[config.mk]
export PLATFORM = ihp-sg13g2
export DESIGN_NAME = of_forward_unit
export DESIGN_NICKNAME = d
export VERILOG_FILES = /design/src/rtl/simplerisc_pkg.sv /design/src/rtl/fwd_mux.sv /design/src/rtl/of_forward_unit.sv
export SDC_FILE = /design/constraint.sdc
export NUM_CORES = 1
export LEC_CHECK = 0
export ABC_CLOCK_PERIOD_IN_PS = 1600
export BUFFER_PORTS_ARGS = -buffer_cell sg13g2_buf_2
export CAP_MARGIN = 40
export CELL_PAD_IN_SITES_DETAIL_PLACEMENT = 0
export CELL_PAD_IN_SITES_GLOBAL_PLACEMENT = 1
export CORE_MARGIN = 20
export CORE_UTILIZATION = 32
export DETAILED_ROUTE_END_ITERATION = 10
export PLACE_DENSITY = 0.9
export REMOVE_ABC_BUFFERS = 1
export SLEW_MARGIN = 20
export SYNTH_ARGS = -nofsm -noshare
export SYNTH_HDL_FRONTEND = slang
export SYNTH_SLANG_ARGS = --single-unit
[constraint.sdc]
create_clock -name clk -period 1.6 [get_ports clk]
set_clock_uncertainty 0.2 [all_clocks]
set_input_delay 0.08 -clock clk [delete_from_list [all_inputs] [get_ports clk]]
set_output_delay 0.08 -clock clk [all_outputs]
set_load 0.01 [all_outputs]
[src/rtl/simplerisc_pkg.sv]
// rtl/simplerisc_pkg.sv - shared SimpleRISC widths, forwarding tag and source types
package simplerisc_pkg;

  localparam int REG_W  = 5;
  localparam int DATA_W = 32;

  typedef struct packed {
    logic             v;
    logic [REG_W-1:0] rd;
    logic             wb;
    logic             ld;
  } fwd_tag_t;

  typedef enum logic [1:0] {
    SRC_RF  = 2'd0,
    SRC_ALU = 2'd1,
    SRC_MA  = 2'd2,
    SRC_RW  = 2'd3
  } fwd_src_e;

  localparam fwd_tag_t TAG_BUBBLE = '0;

  // r0 is deliberately not special-cased: a writer of r0 forwards like any other register
  function automatic logic tag_match(input fwd_tag_t t,
                                     input logic [REG_W-1:0] rs,
                                     input logic use_en);
    return t.v & t.wb & (t.rd == rs) & use_en;
  endfunction

endpackage

[src/rtl/fwd_mux.sv]
// rtl/fwd_mux.sv - per-operand bypass selection, newest producing stage wins
module fwd_mux
  import simplerisc_pkg::fwd_tag_t;
  import simplerisc_pkg::fwd_src_e;
  import simplerisc_pkg::SRC_RF;
  import simplerisc_pkg::SRC_ALU;
  import simplerisc_pkg::SRC_MA;
  import simplerisc_pkg::SRC_RW;
  import simplerisc_pkg::tag_match;
#(
  parameter int DATA_W = 32
) (
  input  fwd_tag_t                         tag_alu,
  input  fwd_tag_t                         tag_ma,
  input  fwd_tag_t                         tag_rw,
  input  logic [simplerisc_pkg::REG_W-1:0] rs,
  input  logic                             use_en,
  input  logic [DATA_W-1:0]                rf_data,
  input  logic [DATA_W-1:0]                alu_data,
  input  logic [DATA_W-1:0]                ma_data,
  input  logic [DATA_W-1:0]                rw_data,
  output logic [DATA_W-1:0]                data,
  output fwd_src_e                         src,
  output logic                             ld_hit
);

  logic m_alu;
  logic m_ma;
  logic m_rw;

  assign m_alu  = tag_match(tag_alu, rs, use_en);
  assign m_ma   = tag_match(tag_ma,  rs, use_en);
  assign m_rw   = tag_match(tag_rw,  rs, use_en);

  // A load in ALU has no data yet; the top level stalls on ld_hit
  assign ld_hit = m_alu & tag_alu.ld;

  always_comb begin
    src  = SRC_RF;
    data = rf_data;
    if (m_alu && !tag_alu.ld) begin
      src  = SRC_ALU;
      data = alu_data;
    end else if (m_ma) begin
      src  = SRC_MA;
      data = ma_data;
    end else if (m_rw) begin
      src  = SRC_RW;
      data = rw_data;
    end
  end

endmodule

[src/rtl/of_forward_unit.sv]
// rtl/of_forward_unit.sv - OF operand forwarding, load-use interlock and debug counters
module of_forward_unit
  import simplerisc_pkg::fwd_tag_t;
  import simplerisc_pkg::fwd_src_e;
  import simplerisc_pkg::SRC_RF;
  import simplerisc_pkg::TAG_BUBBLE;
#(
  parameter int REG_W  = 5,
  parameter int DATA_W = 32,
  parameter int CNT_W  = 16
) (
  input  logic              clk,
  input  logic              reset,
  input  logic              valid_OF,
  input  logic [REG_W-1:0]  rs1_OF,
  input  logic [REG_W-1:0]  rs2_OF,
  input  logic              use1_OF,
  input  logic              use2_OF,
  input  logic [REG_W-1:0]  rd_OF,
  input  logic              isWb_OF,
  input  logic              isLd_OF,
  input  logic              flush,
  input  logic [DATA_W-1:0] op1_RF,
  input  logic [DATA_W-1:0] op2_RF,
  input  logic [DATA_W-1:0] res_ALU,
  input  logic [DATA_W-1:0] res_MA,
  input  logic [DATA_W-1:0] res_RW,
  output logic [DATA_W-1:0] op1_fwd,
  output logic [DATA_W-1:0] op2_fwd,
  output logic              stall,
  output logic [CNT_W-1:0]  stallCnt,
  output logic [CNT_W-1:0]  fwdCnt
);

  fwd_tag_t tag_alu_q;
  fwd_tag_t tag_ma_q;
  fwd_tag_t tag_rw_q;
  fwd_tag_t tag_alu_d;

  fwd_src_e src1;
  fwd_src_e src2;
  logic     ld_hit1;
  logic     ld_hit2;
  logic     fwd_evt;

  fwd_mux #(.DATA_W(DATA_W)) u_mux1 (
    .tag_alu  (tag_alu_q),
    .tag_ma   (tag_ma_q),
    .tag_rw   (tag_rw_q),
    .rs       (rs1_OF),
    .use_en   (use1_OF),
    .rf_data  (op1_RF),
    .alu_data (res_ALU),
    .ma_data  (res_MA),
    .rw_data  (res_RW),
    .data     (op1_fwd),
    .src      (src1),
    .ld_hit   (ld_hit1)
  );

  fwd_mux #(.DATA_W(DATA_W)) u_mux2 (
    .tag_alu  (tag_alu_q),
    .tag_ma   (tag_ma_q),
    .tag_rw   (tag_rw_q),
    .rs       (rs2_OF),
    .use_en   (use2_OF),
    .rf_data  (op2_RF),
    .alu_data (res_ALU),
    .ma_data  (res_MA),
    .rw_data  (res_RW),
    .data     (op2_fwd),
    .src      (src2),
    .ld_hit   (ld_hit2)
  );

  // Flush overrides the interlock: the younger instruction is discarded anyway
  assign stall   = valid_OF & ~flush & (ld_hit1 | ld_hit2);
  assign fwd_evt = ~stall & ((src1 != SRC_RF) | (src2 != SRC_RF));

  always_comb begin
    tag_alu_d = TAG_BUBBLE;
    if (valid_OF && !stall && !flush) begin
      tag_alu_d.v  = 1'b1;
      tag_alu_d.rd = rd_OF;
      tag_alu_d.wb = isWb_OF;
      tag_alu_d.ld = isLd_OF;
    end
  end

  always_ff @(posedge clk or posedge reset) begin
    if (reset) begin
      tag_alu_q <= TAG_BUBBLE;
      tag_ma_q  <= TAG_BUBBLE;
      tag_rw_q  <= TAG_BUBBLE;
    end else begin
      tag_rw_q  <= tag_ma_q;
      tag_ma_q  <= tag_alu_q;
      tag_alu_q <= tag_alu_d;
    end
  end

  always_ff @(posedge clk or posedge reset) begin
    if (reset) begin
      stallCnt <= '0;
      fwdCnt   <= '0;
    end else begin
      if (stall && (stallCnt != '1)) begin
        stallCnt <= stallCnt + CNT_W'(1);
      end
      if (fwd_evt && (fwdCnt != '1)) begin
        fwdCnt <= fwdCnt + CNT_W'(1);
      end
    end
  end

endmodule

[ihp-sg13g2_excerpts/config.mk]
# Excerpt of ihp-sg13g2/config.mk
# The design's config.mk overrides what is set with ?=.
export DONT_USE_CELLS += \
sg13g2_lgcp_1 \
sg13g2_sighold \
sg13g2_slgcp_1 \
sg13g2_dfrbp_2
export MIN_ROUTING_LAYER    ?= Metal2
export MAX_ROUTING_LAYER    ?= Metal5
[ihp-sg13g2_excerpts/tech.lef]
# Excerpt of ihp-sg13g2/lef/sg13g2_tech.lef
LAYER Metal2
  TYPE ROUTING ;
  DIRECTION VERTICAL ;
  PITCH 0.48 ;
  WIDTH 0.20 ;
END Metal2
LAYER Metal3
  TYPE ROUTING ;
  DIRECTION HORIZONTAL ;
  PITCH 0.42 ;
  WIDTH 0.20 ;
END Metal3
LAYER Metal4
  TYPE ROUTING ;
  DIRECTION VERTICAL ;
  PITCH 0.48 ;
  WIDTH 0.20 ;
END Metal4
LAYER Metal5
  TYPE ROUTING ;
  DIRECTION HORIZONTAL ;
  PITCH 0.42 ;
  WIDTH 0.20 ;
END Metal5
# Excerpt of ihp-sg13g2/lef/sg13g2_stdcell.lef
SITE CoreSite
  CLASS CORE ;
  SIZE 0.48 BY 3.78 ;
END CoreSite
[ihp-sg13g2_excerpts/setRC.tcl]
# Excerpt of ihp-sg13g2/setRC.tcl
# Resistance in kohm and capacitance in pF, per um of wire. Final timing uses extracted values instead.
set_layer_rc -layer Metal2 -resistance 2.53519E-03 -capacitance 1.69121E-04
set_layer_rc -layer Metal3 -resistance 1.54329E-03 -capacitance 1.82832E-04
set_layer_rc -layer Metal4 -resistance 6.31424E-04 -capacitance 1.66454E-04
set_layer_rc -layer Metal5 -resistance 6.84051E-04 -capacitance 8.57431E-05
set_wire_rc -signal -resistance 2.07259E-03 -capacitance 1.73072E-04
set_wire_rc -clock -resistance 2.48603E-03 -capacitance 1.44812E-04
[ihp-sg13g2_excerpts/cells.lib]
/* An excerpt, not the whole library; the values are those that the flow read. It holds, for a
   selection of cell families, the type with the most total area after synthesis. Some cells of the
   worst setup path after layout are included. Delay tables are given for some arcs of that path.
   Where several tables fit an arc's edges, the slowest sets its delay; tables that set no delay on
   this path are left out. Other cells, attributes and tables are omitted. */
/* ihp-sg13g2/lib/sg13g2_stdcell_typ_1p20V_25C.lib */
library (sg13g2_stdcell_typ_1p20V_25C) {
  delay_model : table_lookup;
  capacitive_load_unit (1,pf);
  leakage_power_unit : "1pW";
  time_unit : "1ns";
  voltage_unit : "1V";
  input_threshold_pct_fall : 50;
  input_threshold_pct_rise : 50;
  nom_temperature : 25;
  nom_voltage : 1.2;
  output_threshold_pct_fall : 50;
  output_threshold_pct_rise : 50;
  slew_lower_threshold_pct_fall : 20;
  slew_lower_threshold_pct_rise : 20;
  slew_upper_threshold_pct_fall : 80;
  slew_upper_threshold_pct_rise : 80;
  operating_conditions (sg13g2_stdcell_typ_1p20V_25C) {
    process : 1;
    temperature : 25;
    voltage : 1.2;
  }
  lu_table_template (TIMING_DELAY_7x7ds1) {
    variable_1 : input_net_transition;
    variable_2 : total_output_net_capacitance;
  }
  cell (sg13g2_buf_16) {
    area : 45.36;
    pin (X) {
      direction : "output";
      function : "A";
      timing () {
        related_pin : "A";
        timing_sense : positive_unate;
        timing_type : combinational;
        cell_fall (TIMING_DELAY_7x7ds1) {
          index_1 ("0.0186, 0.0966, 0.174, 0.3294, 0.6408, 1.263, 2.5074");
          index_2 ("0.001, 0.3744, 0.624, 1.0368, 1.728, 2.88, 4.8");
          values ( \
            "0.0631229, 0.12956, 0.165312, 0.223308, 0.320019, 0.480939, 0.749005", \
            "0.100157, 0.167888, 0.203552, 0.261638, 0.358405, 0.519348, 0.78702", \
            "0.124746, 0.194519, 0.230303, 0.288416, 0.385101, 0.546034, 0.813954", \
            "0.160312, 0.234926, 0.270804, 0.328902, 0.425571, 0.586231, 0.854067", \
            "0.208986, 0.292811, 0.329244, 0.386726, 0.482565, 0.643289, 0.910704", \
            "0.26891, 0.367907, 0.406347, 0.464199, 0.560185, 0.719694, 0.985989", \
            "0.346639, 0.465055, 0.50836, 0.569306, 0.66554, 0.826143, 1.0922" \
          );
        }
      }
    }
    pin (A) {
      direction : "input";
      capacitance : 0.0170499;
      rise_capacitance : 0.0173358;
      fall_capacitance : 0.016764;
    }
  }
  cell (sg13g2_dfrbpq_1) {
    area : 48.9888;
    cell_leakage_power : 510.516;
    pin (Q) {
      direction : "output";
      function : "IQ";
    }
    pin (CLK) {
      direction : "input";
      capacitance : 0.00276968;
      rise_capacitance : 0.00296935;
      fall_capacitance : 0.00253673;
    }
    pin (D) {
      direction : "input";
      capacitance : 0.00141962;
      rise_capacitance : 0.00140953;
      fall_capacitance : 0.00142972;
    }
    pin (RESET_B) {
      direction : "input";
      capacitance : 0.00508666;
      rise_capacitance : 0.00509659;
      fall_capacitance : 0.00507838;
    }
    ff (IQ,IQN) {
      clear : "RESET_B'";
      clocked_on : "CLK";
      next_state : "D";
    }
  }
  cell (sg13g2_mux2_1) {
    area : 18.144;
    cell_leakage_power : 246.339;
    pin (X) {
      direction : "output";
      function : "(!S*A0)+(S*A1)";
      timing () {
        related_pin : "S";
        timing_sense : positive_unate;
        timing_type : combinational;
        when : "(!A0 * A1)";
        cell_fall (TIMING_DELAY_7x7ds1) {
          index_1 ("0.0186, 0.0966, 0.174, 0.3294, 0.6408, 1.263, 2.5074");
          index_2 ("0.001, 0.0234, 0.039, 0.0648, 0.108, 0.18, 0.3");
          values ( \
            "0.108231, 0.174103, 0.210186, 0.268315, 0.364718, 0.52482, 0.791297", \
            "0.13872, 0.20482, 0.241274, 0.299409, 0.395742, 0.555853, 0.822246", \
            "0.160688, 0.228133, 0.264794, 0.323126, 0.419581, 0.579726, 0.846489", \
            "0.194421, 0.265247, 0.302119, 0.360774, 0.4575, 0.617735, 0.884337", \
            "0.242293, 0.319649, 0.357619, 0.416473, 0.513441, 0.673999, 0.940927", \
            "0.305747, 0.394415, 0.434667, 0.494957, 0.591891, 0.752426, 1.01931", \
            "0.392534, 0.498699, 0.543199, 0.606752, 0.705641, 0.86717, 1.13446" \
          );
        }
      }
    }
    pin (A0) {
      direction : "input";
      capacitance : 0.00278055;
      rise_capacitance : 0.00282301;
      fall_capacitance : 0.00273808;
    }
    pin (A1) {
      direction : "input";
      capacitance : 0.00288461;
      rise_capacitance : 0.0029269;
      fall_capacitance : 0.00284232;
    }
    pin (S) {
      direction : "input";
      capacitance : 0.00505031;
      rise_capacitance : 0.00509659;
      fall_capacitance : 0.00500403;
    }
  }
  cell (sg13g2_o21ai_1) {
    area : 9.072;
    cell_leakage_power : 126.64;
    pin (Y) {
      direction : "output";
      function : "!((A1+A2)*B1)";
    }
    pin (A1) {
      direction : "input";
      capacitance : 0.00337155;
      rise_capacitance : 0.00346418;
      fall_capacitance : 0.00327892;
    }
    pin (A2) {
      direction : "input";
      capacitance : 0.0033406;
      rise_capacitance : 0.00352754;
      fall_capacitance : 0.00315366;
    }
    pin (B1) {
      direction : "input";
      capacitance : 0.00320963;
      rise_capacitance : 0.00329962;
      fall_capacitance : 0.00311964;
    }
  }
  cell (sg13g2_xnor2_1) {
    area : 14.5152;
    cell_leakage_power : 194.767;
    pin (Y) {
      direction : "output";
      function : "!(A^B)";
    }
    pin (A) {
      direction : "input";
      capacitance : 0.00562179;
      rise_capacitance : 0.00565498;
      fall_capacitance : 0.0055886;
    }
    pin (B) {
      direction : "input";
      capacitance : 0.00508831;
      rise_capacitance : 0.00510961;
      fall_capacitance : 0.00506701;
    }
  }
  cell (sg13g2_xor2_1) {
    area : 14.5152;
    pin (X) {
      direction : "output";
      function : "(A^B)";
      timing () {
        related_pin : "A";
        timing_sense : positive_unate;
        timing_type : combinational;
        when : "!B";
        cell_fall (TIMING_DELAY_7x7ds1) {
          index_1 ("0.0186, 0.0966, 0.174, 0.3294, 0.6408, 1.263, 2.5074");
          index_2 ("0.001, 0.0234, 0.039, 0.0648, 0.108, 0.18, 0.3");
          values ( \
            "0.0876569, 0.14919, 0.184604, 0.242274, 0.338195, 0.498148, 0.764441", \
            "0.116582, 0.179129, 0.214719, 0.272396, 0.368409, 0.528318, 0.794548", \
            "0.136023, 0.200303, 0.236138, 0.293985, 0.390034, 0.549977, 0.81617", \
            "0.163493, 0.231387, 0.267732, 0.325972, 0.422253, 0.582286, 0.848592", \
            "0.200369, 0.275194, 0.312101, 0.370525, 0.467085, 0.627113, 0.893646", \
            "0.24492, 0.331652, 0.371307, 0.431074, 0.527331, 0.686868, 0.953072", \
            "0.297372, 0.403567, 0.447461, 0.510673, 0.610219, 0.771022, 1.03849" \
          );
        }
      }
    }
    pin (A) {
      direction : "input";
      capacitance : 0.00574527;
      rise_capacitance : 0.00581365;
      fall_capacitance : 0.00567688;
    }
    pin (B) {
      direction : "input";
      capacitance : 0.00513561;
      rise_capacitance : 0.00521677;
      fall_capacitance : 0.00505445;
    }
  }
}
# Cells and area after synthesis, for the excerpt's cell types

Instances and area:

| cell type        | number | total area (um2) |
|---|---|---|
| dfrbpq_1         | 54     | 2,645.4 |
| mux2_1           | 133    | 2,413.2 |
| o21ai_1          | 65     | 589.7 |
| xnor2_1          | 27     | 391.9 |
| xor2_1           | 27     | 391.9 |
| other types (27) | 210    | 1,881.5 |
| total            | 516    | 8,313.5 |

# Cell delays on the worst setup path of the routed design

Extracted parasitics: loads include the wires, and delays are computed at the effective capacitance, not at the whole load.

Kind: reg2out
Clock arrival at the launching flip-flop: 0.1775 ns

Arcs:

| cell type | arc    | edges      | input wire delay (ns) | input transition (ns) | fanout | load capacitance (pF) | cell delay (ns) | arrival at the output (ns) |
|---|---|---|---|---|---|---|---|---|
| dfrbpq_2  | CLK->Q | rise->fall | 0.0000                | 0.0298                | 2      | 0.0134                | 0.1889          | 0.3664 |
| xor2_1    | A->X   | fall->fall | 0.0001                | 0.0336                | 1      | 0.0108                | 0.1202          | 0.4868 |
| nor4_2    | A->Y   | fall->rise | 0.0002                | 0.0830                | 1      | 0.0046                | 0.1536          | 0.6405 |
| nand4_1   | B->Y   | rise->fall | 0.0000                | 0.1036                | 1      | 0.0090                | 0.1652          | 0.8057 |
| buf_4     | A->X   | fall->fall | 0.0001                | 0.1359                | 3      | 0.0467                | 0.1447          | 0.9505 |
| buf_16    | A->X   | fall->fall | 0.0004                | 0.0520                | 4      | 0.0632                | 0.0897          | 1.0406 |
| buf_16    | A->X   | fall->fall | 0.0009                | 0.0280                | 8      | 0.0622                | 0.0779          | 1.1194 |
| mux2_1    | S->X   | fall->fall | 0.0023                | 0.0273                | 1      | 0.0042                | 0.1209          | 1.2426 |
| mux2_1    | A1->X  | fall->fall | 0.0000                | 0.0377                | 1      | 0.0050                | 0.1181          | 1.3608 |
| mux2_1    | A0->X  | fall->fall | 0.0000                | 0.0401                | 1      | 0.0087                | 0.1316          | 1.4925 |
| buf_2     | A->X   | fall->fall | 0.0001                | 0.0499                | 1      | 0.0140                | 0.0932          | 1.5858 |

Arrival: 1.5860 ns
Data required time: 1.3200 ns
Slack: -0.2660 ns

==> metrics.txt <==
status finished, violations left; failing checks negative setup slack; H-tree levels 3; yosys warns 1; FF+latch count, synth 54; grt ovf 0; cells along the critical path xor2_1 -> nor4_2 -> nand4_1 -> buf_4 -> buf_16 -> buf_16 -> mux2_1 -> mux2_1 -> mux2_1 -> buf_2; max-fanout violation count 0; worst-skew pair later-pin latency 0.18 ns; DR pass1 iterations 6; Final Power 0.00311 W; Register-to-Register Path Depth 11; pin count of the biggest net entering global routing 9; hpwl dp 23.7 mm; RSZ-0062 raised after global routing true; detailed router's first-iteration violation count 184; fin crit period 1.87 ns; syn avg cell area 16.1 µm²; Port-buffer cells 279; WHS 0.00259 ns; Post-DRT Antenna Nets 0; final setup violation count 80; final hold violation count 0; Final nets 1104; clock edge transition at the registers on the reported setup and hold paths 0.03 ns; final core utilization 52.9%; DRC Markers 0; Total Wirelength 27.6 mm; synth unique cells 32; Initial Util 33.4%; Post-Synthesis Cells 516; gpl congestion 0.538; maxcap violations 0; register area share after synthesis 31.8%; Crit Path Max Fanout 8; post-synthesis compound-gate area fraction 8.05%; Simple-Gate Fraction of Synth Area 17.0%; Inst Count DP 874; multi-input logic area 0.00541 mm²; FILL cells 1439; Root Driver buf_8; Crit. End Element primary output; Yosys top cell area share 31.8%; Finished Layout Cells 921; pwr/cell area 236 mW/mm²; CP Buf/Inv Count 4; CP peak stage delay 0.19 ns; reg2reg end fwdCnt[11]; worst endpoint required time 1.32 ns; n_diodes 0; Well Taps 0; I/O pin cnt 280; post-synthesis xor/xnor area fraction 9.43%; FF-to-FF Start tag_ma_q[4]; Reg2Reg Setup Slack -0.18 ns; Crit path top cell by count mux2_1; die area 0.0405 mm²; crit path to op1_fwd[9]; Hold Path Class reg2reg; synth top area cells dfrbpq_1 (32%), mux2_1 (29%), o21ai_1 (7.1%), xnor2_1 (4.7%), xor2_1 (4.7%); CTS tree done; CP startpoint tag_rw_q[2]; FF+latch area 0.00267 mm²; wire length of the first global-routing pass 37.7 mm; most instantiated cells after synthesis mux2_1 (133), o21ai_1 (65), dfrbpq_1 (54); CTS sink count 54; largest family of logic cells by synthesized area multiplexers; fmax 0.536 GHz; antenna violations before repair 0; Setup crit start kind register; via count 4888; cell taking the most area after synthesis dfrbpq_1; area grow syn2layout 58.6%; max-slew violations 0; Primary FF master, synth dfrbpq_1; die width 201 µm; Die Y 201 µm; share of post-route cells with drive strength above 1 43.5%; Overall Global Routing Usage 8.41%; final worst setup slack -0.266 ns; delay-heaviest family, CP buffers and inverters; most common cell in the netlist mux2_1; multiplexer area fraction after synthesis 29.0%; CTS Buf Count 9; row cnt 41; core box area 0.0249 mm²; number of global-route vias before repair 5087; Worst path depth 10; clk buf depth 2; Vias/cell 5.31; Rel. slew slack 91.1%; Final Cycle Share 117%; Leak Pwr 840 nW; Crit path arrival time 1.59 ns; Mapped Area 0.00831 mm²; wire per inst 30.0 µm; CP Class reg2out; peak supply drop 3820 µV; critical path's slowest cell dfrbpq_2; Worst-Margin Slew 0.222 ns
state kept, by name, indices dropped and copies added (netlist names):
register,cells
fwdCnt,16
tag_rw_q,7
stallCnt,16
tag_alu_q,8
tag_ma_q,7
where the power goes:
| part | switching, W | total [W] | internal, W |
|---|---|---|---|
| clock | 0.000313 | 0.000731 | 0.000417 |
| sequential | 0.0000103 | 0.00184 | 0.00183 |
| combinational | 0.000226 | 0.000538 | 0.000312 |
logic make-up after synthesis:
kind of cell | Yosys count
buf+inv | 49
simple gates | 154
flops | 54
xor+xnor | 54
mux | 133
compound gates | 72
what timing repair did:
| action | CTS | global route |
|---|---|---|
| gates resized for setup | 59 | 43 |
| hold buffers | 7 | 1 |
| cloned | 0 | 0 |
| setup endpoints to repair | 84 | 97 |
| pin swaps | 21 | 19 |
| endpoints found under the hold margin | 7 | 1 |
| setup buffers | 13 | 15 |
routing by layer:
metal / global-route usage, % / up-vias / wire length, µm
Metal5: 0 / - / 0
Metal4: 0 / 0 / 196
Metal3: 14.8 / 56 / 14000
Metal2: 19.3 / 2178 / 13400
Metal1: - / 2654 / -
metrics by stage:
stage	TNS, ns	worst slack (ns)	area [µm²]
6_report	-13.82	-0.266	13200
5_1_grt	-24.37	-0.376	13200
4_1_cts	-13.96	-0.241	12700
3_5_place_dp	-5.10	-0.132	11800
3_3_place_gp	-4.42	-0.120	11800
2_1_floorplan	-102.85	-1.60	8010
placed cells by master (no fill, tap or decap), types with 11 or more instances in the layout:
| master | Yosys | routed |
|---|---|---|
| nand2_1 | 44 | 39 |
| dfrbpq_1 | 54 | 43 |
| buf_8 | 1 | 35 |
| buf_2 | 9 | 304 |
| mux2_1 | 133 | 133 |
| buf_16 | 0 | 16 |
| o21ai_1 | 65 | 65 |
| inv_1 | 14 | 16 |
| buf_1 | 22 | 69 |
| xor2_1 | 27 | 27 |
| xnor2_1 | 27 | 27 |
| nand2b_1 | 34 | 34 |
| dfrbpq_2 | 0 | 11 |
worst min-delay path by stage:
stage | from | to | cells past startpoint
3_5_place_dp | tag_ma_q[1] | tag_rw_q[1] | 0
6_report | tag_ma_q[1] | tag_rw_q[1] | 0
4_1_cts | valid_OF | tag_alu_q[7] | 3
2_1_floorplan | isLd_OF | tag_alu_q[0] | 1
5_1_grt | tag_ma_q[1] | tag_rw_q[1] | 0
3_3_place_gp | tag_ma_q[7] | tag_rw_q[7] | 0
area by class of cell:
| class | instances | area share, % |
|---|---|---|
| clock buffers | 9 | 1.61 |
| clock inverters | 2 | 0.0826 |
| inverters | 14 | 0.578 |
| multi-input cells | 413 | 41.0 |
| flip-flops and latches | 54 | 20.2 |
| repair buffers | 429 | 36.5 |
No activity file was read; power rests on OpenSTA's default activity.
